--- src/rtl/vga_capture.sv ---
// rtl/vga_capture.sv - captures a pixel-clocked RGB444 + h/v sync stream into frame-buffer writes
module vga_capture #(
    parameter int          H_LINE       = 640,
    parameter int          H_BACK_PORCH = 48,
    parameter int          V_LINE       = 480,
    parameter int          V_BACK_PORCH = 33,
    parameter int          PIXEL_WIDTH  = H_LINE,
    parameter int          PIXEL_HEIGHT = V_LINE,
    parameter logic [47:0] PIXEL_FORMAT = "rgb332",
    parameter int          SYNC_ACTIVE  = 0,
    localparam int PIXEL_DEPTH = (PIXEL_FORMAT == 48'("rgb12")) ? 12 : 8,
    localparam int ADDR_W      = $clog2(PIXEL_WIDTH * PIXEL_HEIGHT)
) (
    input  logic                   pxclk,
    input  logic                   rst_n,
    input  logic                   enable,
    input  logic [3:0]             r,
    input  logic [3:0]             g,
    input  logic [3:0]             b,
    input  logic                   hsync,
    input  logic                   vsync,
    output logic                   wr_en,
    output logic [ADDR_W-1:0]      wr_addr,
    output logic [PIXEL_DEPTH-1:0] wr_data,
    output logic                   capturing,
    output logic                   frame_done,
    output logic                   frame_err
);

    localparam int H_SCALE = H_LINE / PIXEL_WIDTH;
    localparam int V_SCALE = V_LINE / PIXEL_HEIGHT;
    localparam int XW      = $clog2(H_BACK_PORCH + H_LINE + 1);
    localparam int YW      = $clog2(V_BACK_PORCH + V_LINE + 1);
    localparam int HSW     = (H_SCALE > 1) ? $clog2(H_SCALE) : 1;
    localparam int VSW     = (V_SCALE > 1) ? $clog2(V_SCALE) : 1;
    localparam int CW      = $clog2(PIXEL_WIDTH + 1);

    localparam logic [XW-1:0]     X_VIS     = XW'(H_BACK_PORCH);
    localparam logic [XW-1:0]     X_MAX     = XW'(H_BACK_PORCH + H_LINE);
    localparam logic [YW-1:0]     Y_VIS     = YW'(V_BACK_PORCH);
    localparam logic [YW-1:0]     Y_MAX     = YW'(V_BACK_PORCH + V_LINE);
    localparam logic [HSW-1:0]    HS_LAST   = HSW'(H_SCALE - 1);
    localparam logic [VSW-1:0]    VS_LAST   = VSW'(V_SCALE - 1);
    localparam logic [ADDR_W-1:0] ADDR_LAST = ADDR_W'(PIXEL_WIDTH * PIXEL_HEIGHT - 1);
    localparam logic [ADDR_W-1:0] ROW_STEP  = ADDR_W'(PIXEL_WIDTH);
    localparam logic              SYNC_LVL  = (SYNC_ACTIVE != 0);

    if (!(PIXEL_FORMAT == 48'("rgb332") || PIXEL_FORMAT == 48'("rgb12"))) begin : g_bad_format
        $error("vga_capture: PIXEL_FORMAT must be \"rgb332\" or \"rgb12\"");
    end
    if (H_SCALE * PIXEL_WIDTH != H_LINE || V_SCALE * PIXEL_HEIGHT != V_LINE) begin : g_bad_scale
        $error("vga_capture: H_LINE/V_LINE must be integer multiples of PIXEL_WIDTH/PIXEL_HEIGHT");
    end

    typedef enum logic [2:0] {S_IDLE, S_ARMED, S_V_PORCH, S_ACTIVE, S_DONE} state_t;
    state_t state;

    logic [PIXEL_DEPTH-1:0] pix_in, pix_q;
    logic                   hs_q, vs_q, hs_act_d, vs_act_d;
    logic                   hs_act, vs_act, hs_edge, vs_edge;
    logic [XW-1:0]          x_cnt, x_now;
    logic [YW-1:0]          y_cnt, y_now;
    logic                   vs_pend;
    logic [HSW-1:0]         h_mod, h_mod_now;
    logic [VSW-1:0]         v_mod, v_mod_now;
    logic [CW-1:0]          col, col_now;
    logic [ADDR_W-1:0]      row_base, row_now, pix_addr;
    logic                   h_vis, v_vis, keep;

    // Packing happens before the input register so only the kept colour bits are stored.
    if (PIXEL_DEPTH == 12) begin : g_rgb12
        assign pix_in = {r, g, b};
    end else begin : g_rgb332
        logic unused_lsbs;
        assign pix_in      = {r[3:1], g[3:1], b[3:2]};
        assign unused_lsbs = ^{r[0], g[0], b[1:0]};
    end

    assign hs_act  = (hs_q == SYNC_LVL);
    assign vs_act  = (vs_q == SYNC_LVL);
    assign hs_edge = hs_act_d && !hs_act;
    assign vs_edge = vs_act_d && !vs_act;

    always_comb begin
        x_now = hs_edge ? '0 : x_cnt;
        y_now = y_cnt;
        if (hs_edge) begin
            if (vs_pend || vs_edge)
                y_now = '0;
            else if (y_cnt != Y_MAX)
                y_now = y_cnt + YW'(1);
        end else if (vs_edge) begin
            // Park y outside the window until the first line of the new frame.
            y_now = Y_MAX;
        end
        h_vis = (x_now >= X_VIS) && (x_now < X_MAX);
        v_vis = (y_now >= Y_VIS) && (y_now < Y_MAX);

        h_mod_now = h_mod;
        col_now   = col;
        if (x_now == X_VIS) begin
            h_mod_now = '0;
            col_now   = '0;
        end

        // Row bookkeeping advances on every line edge, so short lines cannot skew addresses.
        v_mod_now = v_mod;
        row_now   = row_base;
        if (hs_edge) begin
            if (y_now == Y_VIS) begin
                v_mod_now = '0;
                row_now   = '0;
            end else if (v_vis) begin
                if (v_mod == VS_LAST) begin
                    v_mod_now = '0;
                    row_now   = row_base + ROW_STEP;
                end else begin
                    v_mod_now = v_mod + VSW'(1);
                end
            end
        end

        keep     = h_vis && v_vis && (h_mod_now == '0) && (v_mod_now == '0) && !vs_edge;
        pix_addr = row_now + ADDR_W'(col_now);
    end

    always_ff @(posedge pxclk or negedge rst_n) begin
        if (!rst_n) begin
            pix_q    <= '0;
            hs_q     <= ~SYNC_LVL;
            vs_q     <= ~SYNC_LVL;
            hs_act_d <= 1'b0;
            vs_act_d <= 1'b0;
            x_cnt    <= '0;
            y_cnt    <= '0;
            vs_pend  <= 1'b0;
            h_mod    <= '0;
            col      <= '0;
            v_mod    <= '0;
            row_base <= '0;
        end else begin
            pix_q    <= pix_in;
            hs_q     <= hsync;
            vs_q     <= vsync;
            hs_act_d <= hs_act;
            vs_act_d <= vs_act;
            x_cnt    <= (x_now == X_MAX) ? X_MAX : x_now + XW'(1);
            y_cnt    <= y_now;
            if (hs_edge)
                vs_pend <= 1'b0;
            else if (vs_edge)
                vs_pend <= 1'b1;
            h_mod <= h_mod_now;
            col   <= col_now;
            if (h_vis) begin
                if (h_mod_now == HS_LAST) begin
                    h_mod <= '0;
                    col   <= col_now + CW'(1);
                end else begin
                    h_mod <= h_mod_now + HSW'(1);
                end
            end
            v_mod    <= v_mod_now;
            row_base <= row_now;
        end
    end

    always_ff @(posedge pxclk or negedge rst_n) begin
        if (!rst_n) begin
            state      <= S_IDLE;
            wr_en      <= 1'b0;
            wr_addr    <= '0;
            wr_data    <= '0;
            capturing  <= 1'b0;
            frame_done <= 1'b0;
            frame_err  <= 1'b0;
        end else begin
            wr_en      <= 1'b0;
            frame_done <= 1'b0;
            frame_err  <= 1'b0;
            if (!enable) begin
                state     <= S_IDLE;
                capturing <= 1'b0;
            end else begin
                case (state)
                    S_IDLE: state <= S_ARMED;
                    S_ARMED: begin
                        if (vs_edge) begin
                            state     <= S_V_PORCH;
                            capturing <= 1'b1;
                        end
                    end
                    S_V_PORCH, S_ACTIVE: begin
                        if (vs_edge) begin
                            frame_err <= 1'b1;
                            state     <= S_V_PORCH;
                        end else begin
                            if (state == S_V_PORCH && y_now == Y_VIS)
                                state <= S_ACTIVE;
                            if (keep) begin
                                wr_en   <= 1'b1;
                                wr_addr <= pix_addr;
                                wr_data <= pix_q;
                                if (pix_addr == ADDR_LAST) begin
                                    state     <= S_DONE;
                                    capturing <= 1'b0;
                                end
                            end
                        end
                    end
                    S_DONE: begin
                        frame_done <= 1'b1;
                        state      <= S_ARMED;
                    end
                    default: state <= S_IDLE;
                endcase
            end
        end
    end

endmodule

--- config.mk ---
export PLATFORM = asap7
export DESIGN_NAME = vga_capture
export DESIGN_NICKNAME = d
export VERILOG_FILES = /design/src/rtl/vga_capture.sv
export SDC_FILE = /design/constraint.sdc
export NUM_CORES = 1
export LEC_CHECK = 0
export ABC_AREA = 1
export BUFFER_PORTS_ARGS = -buffer_cell BUFx3_ASAP7_75t_R
export CELL_PAD_IN_SITES_DETAIL_PLACEMENT = 2
export CELL_PAD_IN_SITES_GLOBAL_PLACEMENT = 2
export CORE_MARGIN = 1
export CORE_UTILIZATION = 37
export CORNER = BC
export DETAILED_ROUTE_END_ITERATION = 12
export HOLD_SLACK_MARGIN = 6.0
export PLACE_DENSITY_LB_ADDON = 0.12
export RECOVER_POWER = 25
export SYNTH_ARGS = -nofsm -noshare
export SYNTH_HDL_FRONTEND = slang
export SYNTH_SLANG_ARGS = --single-unit
export TNS_END_PERCENT = 50
--- constraint.sdc ---
# times in ps, capacitances in fF
create_clock -name pxclk -period 420 [get_ports pxclk]
set_clock_uncertainty 5 [all_clocks]
set_input_delay 42 -clock pxclk [delete_from_list [all_inputs] [get_ports pxclk]]
set_output_delay 42 -clock pxclk [all_outputs]
set_load 2 [all_outputs]
# Word-level counts from Yosys, hierarchy flattened
# Index checks and enable logic that the tools add are counted.
# totals
latchBits	0
memories	0
register_bits	98
wordCells	109
mem_bits_rw	0
rom_bits	0
in_bits	17
out_inout_bits	31
# op_classes
n_shift	0
n_eq_ne	14
reduce_logical	17
n_mux	43
mul	0
add_sub_neg	7
n_bitwise	5
order_cmp	4
n_div	0
# op_table
cell	count
10-bit two-way mux	9
19-bit two-way mux	4
10-bit by 1-bit adder with 10-bit output, second input constant	3
1-bit two-way mux	22
10-bit by 6-bit equality test with 1-bit output, second input constant	2
10-bit by 6-bit greater-or-equal comparator with 1-bit output, second input constant	2
10-bit less-than comparator, second input constant	2
19-bit by 10-bit adder with 19-bit output	1
19-bit by 10-bit adder with 19-bit output, second input constant	1
19-bit equality test, second input constant	1
3-bit two-way mux	6
3-bit != test, second input constant	4
10-bit equality test, second input constant	1
10-bit != test, second input constant	1
1-bit logical AND	9
3-bit one-hot mux with 3 select lines	1
3-bit by 2-bit equality test with 1-bit output, second input constant	2
1-bit NOT	5
5-bit AND reduction	1
4-bit AND reduction	1
2-bit OR reduction	2
3-bit by 1-bit equality test with 1-bit output, second input constant	1
3-bit equality test, second input constant	1
3-bit logical NOT	1
6 further kinds	7

# Depth between registers and ports, before layout
# Gate-level depths: netlist of the first run.
# depth
word_depth	16
ltp_mapped	27
ltp_nobuf	27

# Least setup slack after synthesis of the first run
# OpenSTA, ideal clock, no wires.
# synth_timing
kind	reg-to-reg
start	reg y_cnt[1]
end	reg state[2]
path_stages_with_launch	25
t_required_ps	400.3
t_arrival_ps	444.4
setup_time_ps	14.7
n_path_buf	0
synth_period_minus_slack_ps	464.1
path_slack_ps	-44.1
cell_sequence	DFFASRHQNx1 NOR2x2 NAND2x2 NOR2x2 NAND2x2 OAI21x1 AOI21x1 NOR2x2 NAND2x2 NOR2x1 NOR2x1 AND4x1 NAND2x1 NAND2x1 NOR2x1 INVx1 NOR2x1 NAND2x1 AOI21x1 NAND3x1 NAND2x1 INVx1 NAND3x2 NOR2x1 OA21x2
# synth_between
elab_chain_len	16
elab_cells_between_ends	30
cone_classes	add/sub: 2; order compare: 2; eq/ne: 3; mux: 16; bitwise: 1; reduce/logical: 6
# synth_rtl
element	line	text
start, declared	62	logic [YW-1:0] y_cnt, y_now;
start signal, assigned	148	y_cnt <= y_now;
10-bit by 1-bit adder with 10-bit output or 10-bit != test (tied branches)	91, 90	
10-bit two-way mux (*)	90	else if (y_cnt != Y_MAX)
10-bit two-way mux (*)	88	if (vs_pend || vs_edge)
10-bit two-way mux (*)	87	if (hs_edge) begin
via y_now[8]	62	
10-bit by 6-bit greater-or-equal comparator with 1-bit output or 10-bit less-than comparator (tied branches)	97	v_vis = (y_now >= Y_VIS) && (y_now < Y_MAX);
1-bit logical AND	97	
19-bit two-way mux or 1-bit two-way mux (tied branches)	113	end else if (v_vis) begin
19-bit two-way mux or 1-bit two-way mux (tied branches)	110	if (y_now == Y_VIS) begin
19-bit two-way mux or 1-bit two-way mux (tied branches)	109	if (hs_edge) begin
19-bit by 10-bit adder with 19-bit output or 1-bit NOT (tied branches)	124, 123	
19-bit equality test or 1-bit logical AND (tied branches)	204, 123	
3-bit two-way mux or 1-bit logical AND (tied branches)	204, 123	
3-bit two-way mux (*)	200	if (keep) begin
3-bit two-way mux (*)	194	if (vs_edge) begin
3-bit one-hot mux with 3 select lines (*)	185	case (state)
3-bit two-way mux (*)	181	if (!enable) begin
end signal, assigned	182	state <= S_IDLE;
end signal, assigned	186	S_IDLE: state <= S_ARMED;
end signal, assigned	196	state <= S_V_PORCH;
end, declared	56	state_t state;
# The timed path passes the listed nets; every way through them passes the cells marked *.
# A chain may end at the register's enable or synchronous reset.

# Worst setup path in the final report of the first run
# layout_timing
start	reg y_cnt[0]
end	reg state[2]
# layout_between
elab_chain_len	16
elab_cells_between_ends	30
cone_classes	add/sub: 2; order compare: 2; eq/ne: 3; mux: 16; bitwise: 1; reduce/logical: 6
# layout_rtl
element	line	text
10-bit by 1-bit adder with 10-bit output or 10-bit != test (tied branches)	91, 90	
10-bit two-way mux (*)	90	
10-bit two-way mux (*)	88	
10-bit two-way mux (*)	87	
via y_now[8]	62	
10-bit by 6-bit greater-or-equal comparator with 1-bit output or 10-bit less-than comparator (tied branches)	97	
1-bit logical AND	97	
19-bit two-way mux	113	
(+2 left out)	-	
via row_now[4]	67	logic [ADDR_W-1:0] row_base, row_now, pix_addr;
19-bit by 10-bit adder with 19-bit output (*)	124	pix_addr = row_now + ADDR_W'(col_now);
19-bit equality test (*)	204	if (pix_addr == ADDR_LAST) begin
3-bit two-way mux (*)	204	
3-bit two-way mux (*)	200	
3-bit two-way mux (*)	194	
3-bit one-hot mux with 3 select lines (*)	185	
3-bit two-way mux (*)	181	
# Marked as above.

==> flow_summary_export.csv, run 1 <==
group,metric,value,unit
outcome,violations,"negative setup slack",
critical_path,crit_slowest_cell,"DFFASRHQNx1",
routing,drc,0,
critical_path,crit_buf_inv,0,
die,ios,48,
final_layout,antenna_cells,0,
timing,rsz0062_at_grt,"true",
clock_network,clkTransAtPathRegs,23,ps
die,rows,59,
placement,routabilityCongestion,0.546,
critical_path,cp_cell_sequence,"NOR2x2, NAND2x2, NOR2x2, NAND2x2, OAI21x1, AOI21x1, NOR2x2, NAND2x2, NOR2x2, AOI21x1, XOR2x2, NAND2x2, OAI21x1, OAI21x1, AOI21x1, OAI21x1, AOI21x1, XOR2x2, NAND2x1, NOR2x1, NAND3x1, NOR2x1, OA21x2",
clock_network,numClockSinks,98,
routing,wl_per_cell,1.86,um
timing,worst_slew_pin_slew,284,ps
final_layout,fin_area,127,um^2
global_route,grt_pass1_wl,3690,um
timing,final.period_utilization,110,%
yosys,syn_inst,738,
worst_hold_path,holdCritStartpoint,"enable",
routing,drt_wl_total,2230,um
timing,setup_viol,8,
critical_path,crit_cells,23,
critical_path,critPathRequiredTime,454,ps
pwr,ir_worst_vdd,0.00226,V
placement,placed_area,122,um^2
worst_hold_path,whs_path_depth,3,
timing,whs,10.8,ps
placement,io_buffers,43,
routing,via_per_inst,5.94,
timing,final-max-slew-violation-count,0,
routing,drtPass1Iterations,3,
final_layout,layout.nets,1095,
final_layout,drive_gt1_share,35.4,%
critical_path,rr_worst_depth,23,
critical_path,cp_top_family,"simple AND/OR/NAND/NOR gates",
routing,num_vias,7130,
critical_path,startpoint_type,"register",
global_route,grt_pass1_vias,7664,
placement,place.detailed.hpwl,1770,um
die,die_area,330,um^2
placement,dp_slack,-38.6,ps
critical_path,cp_max_fo,6,
critical_path,reg2reg_to,"state[2]",
final_layout,syn_to_final_growth,31.5,%
timing,max_freq,2170,MHz
critical_path,reg2reg_from,"y_cnt[0]",
clock_network,clk_latency,51,ps
timing,period_minus_slack,460,ps
routing,drt_iter0_drc,82,
yosys,synth-seq-cells,98,
die,start_util,37.7,%
critical_path,endpoint_kind,"register",
worst_hold_path,min_path_type,"in -> reg",
pwr,leakage,79.5,nW
routing,final_antenna_net_count,0,
pwr,power.density,6890,nW/um^2
critical_path,crit_arrival,494,ps
timing,hold_viol,0,
yosys,syn-cell-area,96.7,um^2
critical_path,setup.worst_path.class,"reg -> reg",
global_route,grt_overflow,0,
die,core-area,256,um^2
global_route,grt_max_degree,73,
die,die_w,18.2,um
clock_network,cts_tree,"done",
flow_run,drv_cap,0,
yosys,yosys_warnings,1,
clock_network,cts_buffers,9,
global_route,gr-usage-all-layers,8.64,%
worst_hold_path,hold_end,"frame_err",
timing,slew_headroom,11.2,%
timing,layout_setup_ws,-40.0,ps
yosys,yosysSeqAreaShare,38.4,%
die,die_h,18.2,um
critical_path,r2r_slack,-40,ps
outcome,status,"complete, but fails checks",
clock_network,cts.htree.levels,3,
yosys,postSynthAreaPerCell,0.131,um^2
yosys,ys_types,34,
clock_network,cts-root-buf,"BUFx4",
clock_network,clock_path_buffers,2,
critical_path,cp_slowest_stage_delay,52,ps
Yosys cell counts:
library cell    n  area [um^2]
TIEHIx1         1       0.0437
AND5x1          3        0.350
OA31x2          1        0.219
AO22x1          1        0.131
AND2x2         36         3.15
NAND2x1        71         6.21
NAND3x1        21         3.37
INVx1         137         5.99
BUFx4f          1        0.117
OR4x1           5        0.510
AO21x1         41         3.59
DFFASRHQNx1    98         37.1
INVx4           2        0.175
OR3x1           1       0.0875
OAI21x1        50         5.83
XNOR2x2         6        0.962
INVx3           1       0.0729
INVx2           3        0.175
BUFx3           2        0.175
FAx1            1        0.204
NAND2x2         9         1.31
OR2x2           2        0.175
XOR2x2         27         4.33
AO221x1         1        0.146
NAND3x2         1        0.292
BUFx2          12        0.875
NOR3x1         13         2.08
AOI21x1        53         6.18
NOR2x2          9         1.31
NOR2x1        103         9.01
OA21x2          8        0.816
AND3x1         13         1.14
OR5x1           2        0.233
AND4x1          3        0.306
stage by stage:
stage | setup TNS (ps) | util (%) | power (mW) | instances
2_1_floorplan | -174 | - | 0.567 | 835
3_3_place_gp | -127 | 47.6 | 0.655 | 1144
3_5_place_dp | -192 | 47.6 | 0.663 | 1144
4_1_cts | -183 | 49.5 | 0.881 | 1197
5_1_grt | -412 | 49.6 | 0.914 | 1200
6_report | -210 | 49.6 | 0.877 | 1200
what timing repair did:
action,4_1_cts,5_1_grt
pin swaps,14,18
setup endpoints to repair,9,26
gates resized for setup,10,6
endpoints found under the hold margin,12,0
setup buffers,6,4
gates cloned,0,0
hold buffers,31,0
placed cells by master, fill, tap and decap left out, types with 6 or more instances in the layout:
master / synthesis / final
BUFx3: 2 / 194
INVx1: 137 / 135
NOR2x1: 103 / 98
DFFASRHQNx1: 98 / 98
TIEHIx1: 1 / 98
NAND2x1: 71 / 66
AOI21x1: 53 / 53
OAI21x1: 50 / 50
BUFx2: 12 / 42
AO21x1: 41 / 39
AND2x2: 36 / 36
XOR2x2: 27 / 27
NAND3x1: 21 / 21
NOR2x2: 9 / 14
NAND2x2: 9 / 14
AND3x1: 13 / 13
NOR3x1: 13 / 12
BUFx6f: 0 / 10
BUFx4: 0 / 9
OA21x2: 8 / 8
XNOR2x2: 6 / 6
registers in the layout (all words and copies together) (netlist names), 3 cells and up:
signal / flops
x_cnt: 10
wr_data: 8
col: 10
wr_addr: 19
state: 3
y_cnt: 10
pix_q: 8
row_base: 19
worst max-delay path by stage:
| stage | from | endpoint | slack, ps |
|---|---|---|---|
| 6_report | y_cnt[0] | state[2] | -40 |
| 3_3_place_gp | vs_q | state[2] | -28 |
| 2_1_floorplan | y_cnt[1] | state[2] | -41 |
| 3_5_place_dp | y_cnt[1] | state[2] | -39 |
| 4_1_cts | hs_q | state[2] | -40 |
| 5_1_grt | y_cnt[1] | state[2] | -60 |
worst register-to-register path, stage by stage (launching register included):
cell	delay, ps
DFFASRHQNx1	52
NOR2x2	19
NAND2x2	18
NOR2x2	16
NAND2x2	13
OAI21x1	12
AOI21x1	17
NOR2x2	13
NAND2x2	19
NOR2x2	21
AOI21x1	27
XOR2x2	31
NAND2x2	14
OAI21x1	13
OAI21x1	16
AOI21x1	10
OAI21x1	20
AOI21x1	16
XOR2x2	31
NAND2x1	9
NOR2x1	10
NAND3x1	12
NOR2x1	14
OA21x2	19
layer usage:
| metal | wire (um) | track usage, % | up-vias | share of wire [%] |
|---|---|---|---|---|
| M4 | 72 | 1.30 | 47 | 3.2 |
| M2 | 862 | 18.4 | 4057 | 39 |
| M5 | 44 | 1.68 | 0 | 2.0 |
| M7 | 0 | 0 | - | 0 |
| M6 | 0 | 0 | 0 | 0 |
| M1 | - | - | 2873 | - |
| M3 | 1250 | 20.1 | 153 | 56 |
area by class of cell:
type	instances	area, um^2
Fill cell	1771	129
Multi-Input combinational cell	481	52.7
Sequential cell	98	37.1
Timing Repair Buffer	246	21.5
Inverter	143	6.44
Tie cell	98	4.29
Tap cell	118	3.44
Clock buffer	11	1.27
Clock inverter	5	0.437
power breakdown:
group,leakage [nW],total [mW],switching (mW),internal (mW)
sequential,10.5,0.300,0.0324,0.268
combinational,67.6,0.365,0.202,0.164
clock,1.32,0.211,0.130,0.0811
total,79.5,0.877,0.364,0.513
kinds of logic (layout without fill, tap and decap cells):
group | after synthesis | count (layout) | share of synthesized area, %
XOR/XNOR | 33 | 33 | 5.47
flip-flops | 98 | 98 | 38.4
AO/OA/AOI/OAI | 155 | 155 | 17.5
buffers and inverters | 158 | 405 | 7.84
other | 1 | 98 | 0.0452
adder cells (fa/ha/maj) | 1 | 1 | 0.211
AND/OR/NAND/NOR | 292 | 292 | 30.5
No activity file was read; power rests on OpenSTA's default activity.
==> run 2, diff against run 1 <==
- CAP_MARGIN: unset -> 20
- SKIP_LAST_GASP: unset -> 1
==> run 2 against run 1 <==
  * The flow still finishes with violations (negative setup slack)
  * Worst setup slack worse by 0.45 ps
  * First-iteration DRC count is 17% lower
  * Wire length grew 3.6%
  * Non-clock buffer count up 5
  * Utilization rose by 0.23 points
  * Combinational power up 3%
  * Sequential power about the same
  * Final area is 0.46% higher
  * Power up 1.2%
  * Die area is the same
  * Register-to-register slack barely moved
  * Sequential cell count unchanged
==> flow_summary_export.csv, run 2 (synthesis gave the netlist of run 1 again) <==
group,metric,value,unit
routing,wl_m2,881,um
routing,highest_layer,"M5",
clock_network,numClockSinks,98,
clock_network,cts_tree,"done",
critical_path,cp_slowest_stage_delay,52,ps
final_layout,reg.largest.list,"row_base (19), wr_addr (19)",
die,die_area,330,um^2
pwr,power.density,6940,nW/um^2
critical_path,critPathRequiredTime,454,ps
timing,setup_viol,8,
placement,dp_slack,-37.4,ps
routing,drc,0,
worst_hold_path,min_path_type,"in -> reg",
timing,slew_headroom,32.7,%
final_layout,drive_gt1_share,35.7,%
critical_path,crit_top_cell,"OAI21x1",
timing,max_freq,2170,MHz
critical_path,cp_cell_sequence,"NOR2x2, INVx4, NOR2x2, INVx3, OAI21x1, OAI21x1, NAND2x1, NOR2x1, NAND2x2, NOR2x2, AOI21x1, XOR2x2, NAND2x2, OAI21x1, OAI21x1, AOI21x1, OAI21x1, AOI21x1, XOR2x2, INVx1, NOR2x1, NAND3x1, NOR2x1, OA21x2",
clock_network,cts_buffers,9,
global_route,grt_pass1_vias,7667,
placement,numPlacedInstances,1145,
timing,final-max-slew-violation-count,0,
placement,io_buffers,43,
clock_network,clock_path_buffers,2,
global_route,gr-usage-all-layers,8.87,%
final_layout,final_common_cell,"BUFx3",
routing,via_per_inst,5.99,
routing,wl_m4,77,um
die,core-area,256,um^2
critical_path,startpoint_type,"register",
critical_path,crit_arrival,495,ps
placement,place.detailed.hpwl,1780,um
global_route,grt_max_degree,57,
timing,final.period_utilization,110,%
timing,hold_viol,0,
flow_run,drv_cap,0,
critical_path,endpoint_kind,"register",
routing,drtPass1Iterations,4,
critical_path,setup.worst_path.class,"reg -> reg",
timing,worst_slew_pin_slew,215,ps
routing,num_vias,7222,
clock_network,clk_latency,51,ps
clock_network,clkTransAtPathRegs,23,ps
die,ios,48,
critical_path,crit_slowest_cell,"DFFASRHQNx1",
routing,wl_m3,1300,um
die,die_h,18.2,um
clock_network,cts.htree.levels,3,
routing,final_antenna_net_count,0,
timing,rsz0062_at_grt,"true",
final_layout,final_cell_mix,"204 x BUFx3, 134 x INVx1, 98 x DFFASRHQNx1, 98 x TIEHIx1, 95 x NOR2x1",
pwr,power,887,uW
global_route,grt_pass1_wl,3760,um
placement,routabilityCongestion,0.546,
pwr,ir_worst_vdd,0.00236,V
global_route,grt_overflow,0,
die,die_w,18.2,um
final_layout,syn_to_final_growth,32.1,%
clock_network,cts-root-buf,"BUFx4",
final_layout,num-fill-cells,1798,
final_layout,final_cells,1205,
pwr,leakage,80.0,nW
routing,wl_per_cell,1.92,um
outcome,status,"complete, but fails checks",
routing,drt_wl_total,2310,um
die,start_util,37.7,%
critical_path,cp_max_fo,6,
timing,layout_setup_ws,-40.5,ps
final_layout,antenna_cells,0,
outcome,violations,"negative setup slack",
timing,period_minus_slack,460,ps
routing,drt_iter0_drc,68,
final_layout,layout.nets,1100,
die,rows,59,
-- run 2: cell count changes in the layout (fill, tap and decap cells not counted), sizes merged --
cell and delta:
BUF +5
-- run 2: worst max-delay path: cells and delay by family (launching register included) --
| kind | cells | cell delay, ps |
|---|---|---|
| AND/OR/NAND/NOR | 10 | 144 |
| AO/OA/AOI/OAI | 9 | 142 |
| flip-flops | 1 | 52 |
| buffers and inverters | 3 | 29 |
| XOR/XNOR | 2 | 62 |
-- run 2: final timing paths --
path,from,endpoint,slack (ps),cells after the start
worst max-delay path,hs_q,state[2],-40,24
worst min-delay path,enable,frame_err,11,3
worst max register to register,hs_q,state[2],-40,24
worst min register to register,hs_q,hs_act_d,31,0
max in group asynchronous,rst_n,wr_addr[2],305,3
min in group asynchronous,rst_n,state[0],20,3
-- run 2: what timing repair did --
action,in CTS,in global routing
setup endpoints to repair,8,26
hold buffers,33,0
endpoints found under the hold margin,27,0
setup buffers,5,7
resized for setup,5,11
pin swaps,6,9
-- run 2: per-stage QoR --
stage,setup TNS [ps],cell area (um^2),util [%],hold WS [ps]
after CTS,-201,127,49.6,7.75
after global routing,-405,128,49.9,7.66
after global placement,-127,122,47.6,31.3
final,-213,128,49.9,10.9
after floorplan,-174,101,-,11.2
after detailed placement,-188,122,47.7,32.0
-- run 2: where the power goes --
group | switching (mW) | total [mW] | internal (mW)
registers | 0.0324 | 0.300 | 0.268
logic | 0.203 | 0.376 | 0.172
clock network | 0.131 | 0.212 | 0.0810
-- run 2: final cells by class --
cell class / instances / area [um^2] / area share [%]
tie: 98 / 4.29 / 3.35
multi-input combinational: 481 / 52.7 / 41.2
timing repair buffer: 251 / 22.1 / 17.3
clock inverter: 5 / 0.437 / 0.342
sequential: 98 / 37.1 / 29.1
tap: 118 / 3.44 / 2.69
clock buffer: 11 / 1.27 / 0.992
inverter: 143 / 6.46 / 5.05
-- run 2: metal layers --
metal,vias to the layer above,global-route usage [%]
M7,-,0
M6,0,0
M5,0,1.85
M4,44,1.32
M3,160,20.7
M2,4135,18.8
M1,2883,-
==> run 3, diff against run 2 <==
- ABC_AREA: 1 -> unset
- CORE_UTILIZATION: 37 -> 39
- CTS_BUF_LIST: unset -> BUFx8_ASAP7_75t_R
==> run 3 against run 2 <==
  * The flow still finishes with violations (negative setup slack)
  * Largest power group is now sequential cells
  * First-iteration DRC count increased by 8.8%
  * Via count decreased by 14%
  * Highest routed layer unchanged
  * Critical endpoint is now state[0]
  * Largest cell class unchanged
  * Non-clock buffer count shrank 32
  * Utilization grew 3.6 points
  * Hold slack improved by 3.1 ps
==> flow_summary_export.csv, run 3 <==
group,metric,value,unit
outcome,status,"complete, but fails checks",
outcome,violations,"negative setup slack",
worst_hold_path,hold_end,"hs_q",
die,rows,53,
final_layout,layout.nets,879,
yosys,synth.top_cells.by_count,"98 x DFFASRHQNx1, 64 x INVx1, 41 x NAND2x1, 39 x OA21x2, 36 x NOR2x1",
final_layout,fin_area,111,um^2
final_layout,syn_to_final_growth,34.7,%
routing,drtPass1Iterations,3,
final_layout,reg.largest.list,"row_base (19), wr_addr (19)",
final_layout,final_util,53.5,%
yosys,yosys_warnings,1,
pwr,pwr-share-seq,34.1,%
critical_path,crit_buf_inv,2,
timing,layout_setup_ws,-134,ps
final_layout,drive_gt1_share,44.0,%
placement,placed_area,104,um^2
timing,max_freq,1810,MHz
pwr,clkPwrFrac,32.8,%
critical_path,r2r_slack,-134,ps
yosys,async_flop_share,100,%
clock_network,cts.htree.levels,3,
routing,wl_per_cell,2.05,um
flow_run,drv_cap,0,
final_layout,final_common_cell,"BUFx3",
global_route,grt_max_degree,69,
yosys,syn-cell-area,82.2,um^2
yosys,synth_adder_area_share,2.16,%
yosys,postSynthAreaPerCell,0.147,um^2
final_layout,final_cell_mix,"181 x BUFx3, 98 x DFFASRHQNx1, 98 x TIEHIx1",
timing,setup_viol,23,
routing,drc,0,
clock_network,clkTransAtPathRegs,19,ps
final_layout,antenna_cells,0,
placement,routabilityCongestion,0.552,
die,die_h,16.5,um
yosys,yosys.area.top_type_share,45.2,%
clock_network,clock_path_buffers,2,
routing,num_vias,6196,
routing,wl_m4,80,um
yosys,synth-main-ff-cell,"DFFASRHQNx1",
critical_path,endpoint_kind,"register",
timing,final.period_utilization,132,%
critical_path,reg2reg_from,"y_cnt[0]",
yosys,synth_comb_area_leader,"simple AND/OR/NAND/NOR gates",
yosys,ys_types,41,
die,ios,48,
routing,via_per_inst,6.37,
die,die_w,16.5,um
timing,final-max-slew-violation-count,0,
critical_path,crit_arrival,589,ps
routing,drt_iter0_drc,74,
clock_network,clk_latency,45,ps
clock_network,numClockSinks,98,
critical_path,cp_top_family,"simple AND/OR/NAND/NOR gates",
yosys,synthSimpleGateAreaFrac,25.5,%
clock_network,cts_tree,"done",
yosys,synthTopCellsByArea,"DFFASRHQNx1 45%, XNOR2x2 5.3%, OA21x2 4.8%",
clock_network,cts-root-buf,"BUFx8",
timing,period_minus_slack,554,ps
pwr,pwr-share-comb,33.1,%
timing,hold_viol,0,
critical_path,cp_slowest_stage_delay,48,ps
pwr,power.share.switching,36.8,%
global_route,gr-usage-all-layers,9.14,%
global_route,grt_overflow,0,
timing,rsz0062_at_grt,"true",
critical_path,setup.worst_path.class,"reg -> reg",
timing,worst_slew_pin_slew,283,ps
critical_path,cp_max_fo,3,
worst_hold_path,min_path_type,"in -> reg",
pwr,ir_worst_vdd,0.00229,V
timing,slew_headroom,11.6,%
routing,drt_wl_total,1990,um
pwr,leakage,70.0,nW
pwr,p_switching,302,uW
die,start_util,39.7,%
critical_path,cp_cell_sequence,"BUFx3, OR4x1, AND4x1, AO221x1, NOR3x1, AND5x2, NOR2x2, AND2x4, FAx1, BUFx3, OR3x1, AND5x1, OA21x2, MAJx2, MAJx2, MAJx2, MAJx2, MAJx2, MAJx2, XNOR2x2, OR5x1, OR5x1, AO32x1",
die,die_area,273,um^2
critical_path,crit_slowest_cell,"DFFASRHQNx1",
critical_path,critPathRequiredTime,455,ps
routing,highest_layer,"M5",
placement,place.detailed.hpwl,1450,um
yosys,yosysTopAreaCell,"DFFASRHQNx1",
pwr,intPower,518,uW
worst_hold_path,holdCritStartpoint,"hsync",
yosys,yosysMostFrequentCell,"DFFASRHQNx1",
pwr,power.density,7410,nW/um^2
yosys,syn_inst,560,
clock_network,cts_buffers,9,
critical_path,rr_worst_depth,23,
routing,wl_m2,774,um
routing,final_antenna_net_count,0,
critical_path,reg2reg_to,"state[0]",
yosys,yosysSeqAreaShare,45.2,%
yosys,synth_compound_area_share,12.3,%
critical_path,crit_top_cell,"MAJx2",
die,core-area,207,um^2
worst_hold_path,whs_path_depth,3,
placement,io_buffers,43,
routing,wl_m3,1100,um
yosys,synth-xor-area-share,8.62,%
global_route,grt_pass1_vias,6311,
critical_path,startpoint_type,"register",
yosys,synth-seq-cells,98,
global_route,grt_pass1_wl,3180,um
## run 3: changes by cell type in the layout (fill, tap and decap cells not counted), sizes merged, moves of 31 or more
cell,previous run,this run
BUF,262,228
OAI21,50,14
INV,148,66
OA21,8,39
AOI21,53,4
OR3,1,36
NAND2,80,41
NOR2,112,37
## run 3: final cells by class
type | instances | area, um^2
fillers | 1417 | 96.3
inverters | 65 | 2.89
tie cells | 98 | 4.29
repair buffers | 219 | 19.0
flip-flops and latches | 98 | 37.1
clock buffers | 9 | 1.57
multi-input cells | 370 | 40.7
well taps | 106 | 3.09
clock inverters | 7 | 2.06
## run 3: worst reg2reg max path, stage by stage (launching register included)
cell and delay [ps]:
DFFASRHQNx1 48, BUFx3 18, OR4x1 33, AND4x1 15, AO221x1 26, NOR3x1 14
AND5x2 37, NOR2x2 12, AND2x4 17, FAx1 22, BUFx3 21, OR3x1 11
AND5x1 29, OA21x2 17, MAJx2 17, MAJx2 18, MAJx2 18, MAJx2 20
MAJx2 18, MAJx2 19, XNOR2x2 25, OR5x1 29, OR5x1 34, AO32x1 26
## run 3: logic make-up after synthesis
| logic type | after synthesis |
|---|---|
| simple gates | 220 |
| xor+xnor | 44 |
| other cells | 1 |
| fa+ha+maj | 13 |
| buf+inv | 91 |
| flops | 98 |
| compound gates | 93 |
## run 3: repair_timing
action	CTS	global route
pin swaps	26	38
hold endpoints to repair	11	0
endpoints found under the setup margin	17	33
setup buffers	15	11
resized for setup	3	7
hold buffers	21	0
## run 3: power groups by stage
stage                     Clock (mW)  Combinational (mW)  Sequential, mW
after floorplan                    0               0.169           0.282
after global placement             0               0.251           0.285
after detailed placement           0               0.255           0.286
after CTS                      0.273               0.263           0.280
after global routing           0.284               0.283           0.281
final                          0.269               0.272           0.280
## run 3: worst max path at each step
stage / end / start / depth (start not counted) / slack (ps)
after floorplan: state[0] / y_cnt[0] / 24 / -161
after global placement: state[0] / y_cnt[1] / 23 / -136
after detailed placement: state[0] / y_cnt[1] / 23 / -146
after CTS: state[0] / y_cnt[4] / 22 / -136
after global routing: state[0] / y_cnt[0] / 23 / -144
final: state[0] / y_cnt[0] / 23 / -134
## run 3: through the flow
| stage | hold slack [ps] | std cells | setup slack (ps) | TNS, ps | power [mW] |
|---|---|---|---|---|---|
| 3_5_place_dp | 37.2 | 915 | -146 | -1034 | 0.541 |
| 2_1_floorplan | 11.2 | 657 | -161 | -962 | 0.450 |
| 4_1_cts | 12.1 | 965 | -136 | -970 | 0.816 |
| 3_3_place_gp | 37.2 | 915 | -136 | -920 | 0.536 |
| 6_report | 14.0 | 972 | -134 | -1022 | 0.821 |
| 5_1_grt | 9.82 | 972 | -144 | -1278 | 0.848 |
## run 3: per-layer routing
metal / track usage, % / up-vias
M1: - / 2380
M5: 2.02 / 0
M3: 21.2 / 171
M4: 1.35 / 34
M7: 0 / -
M6: 0 / 0
M2: 19.4 / 3611
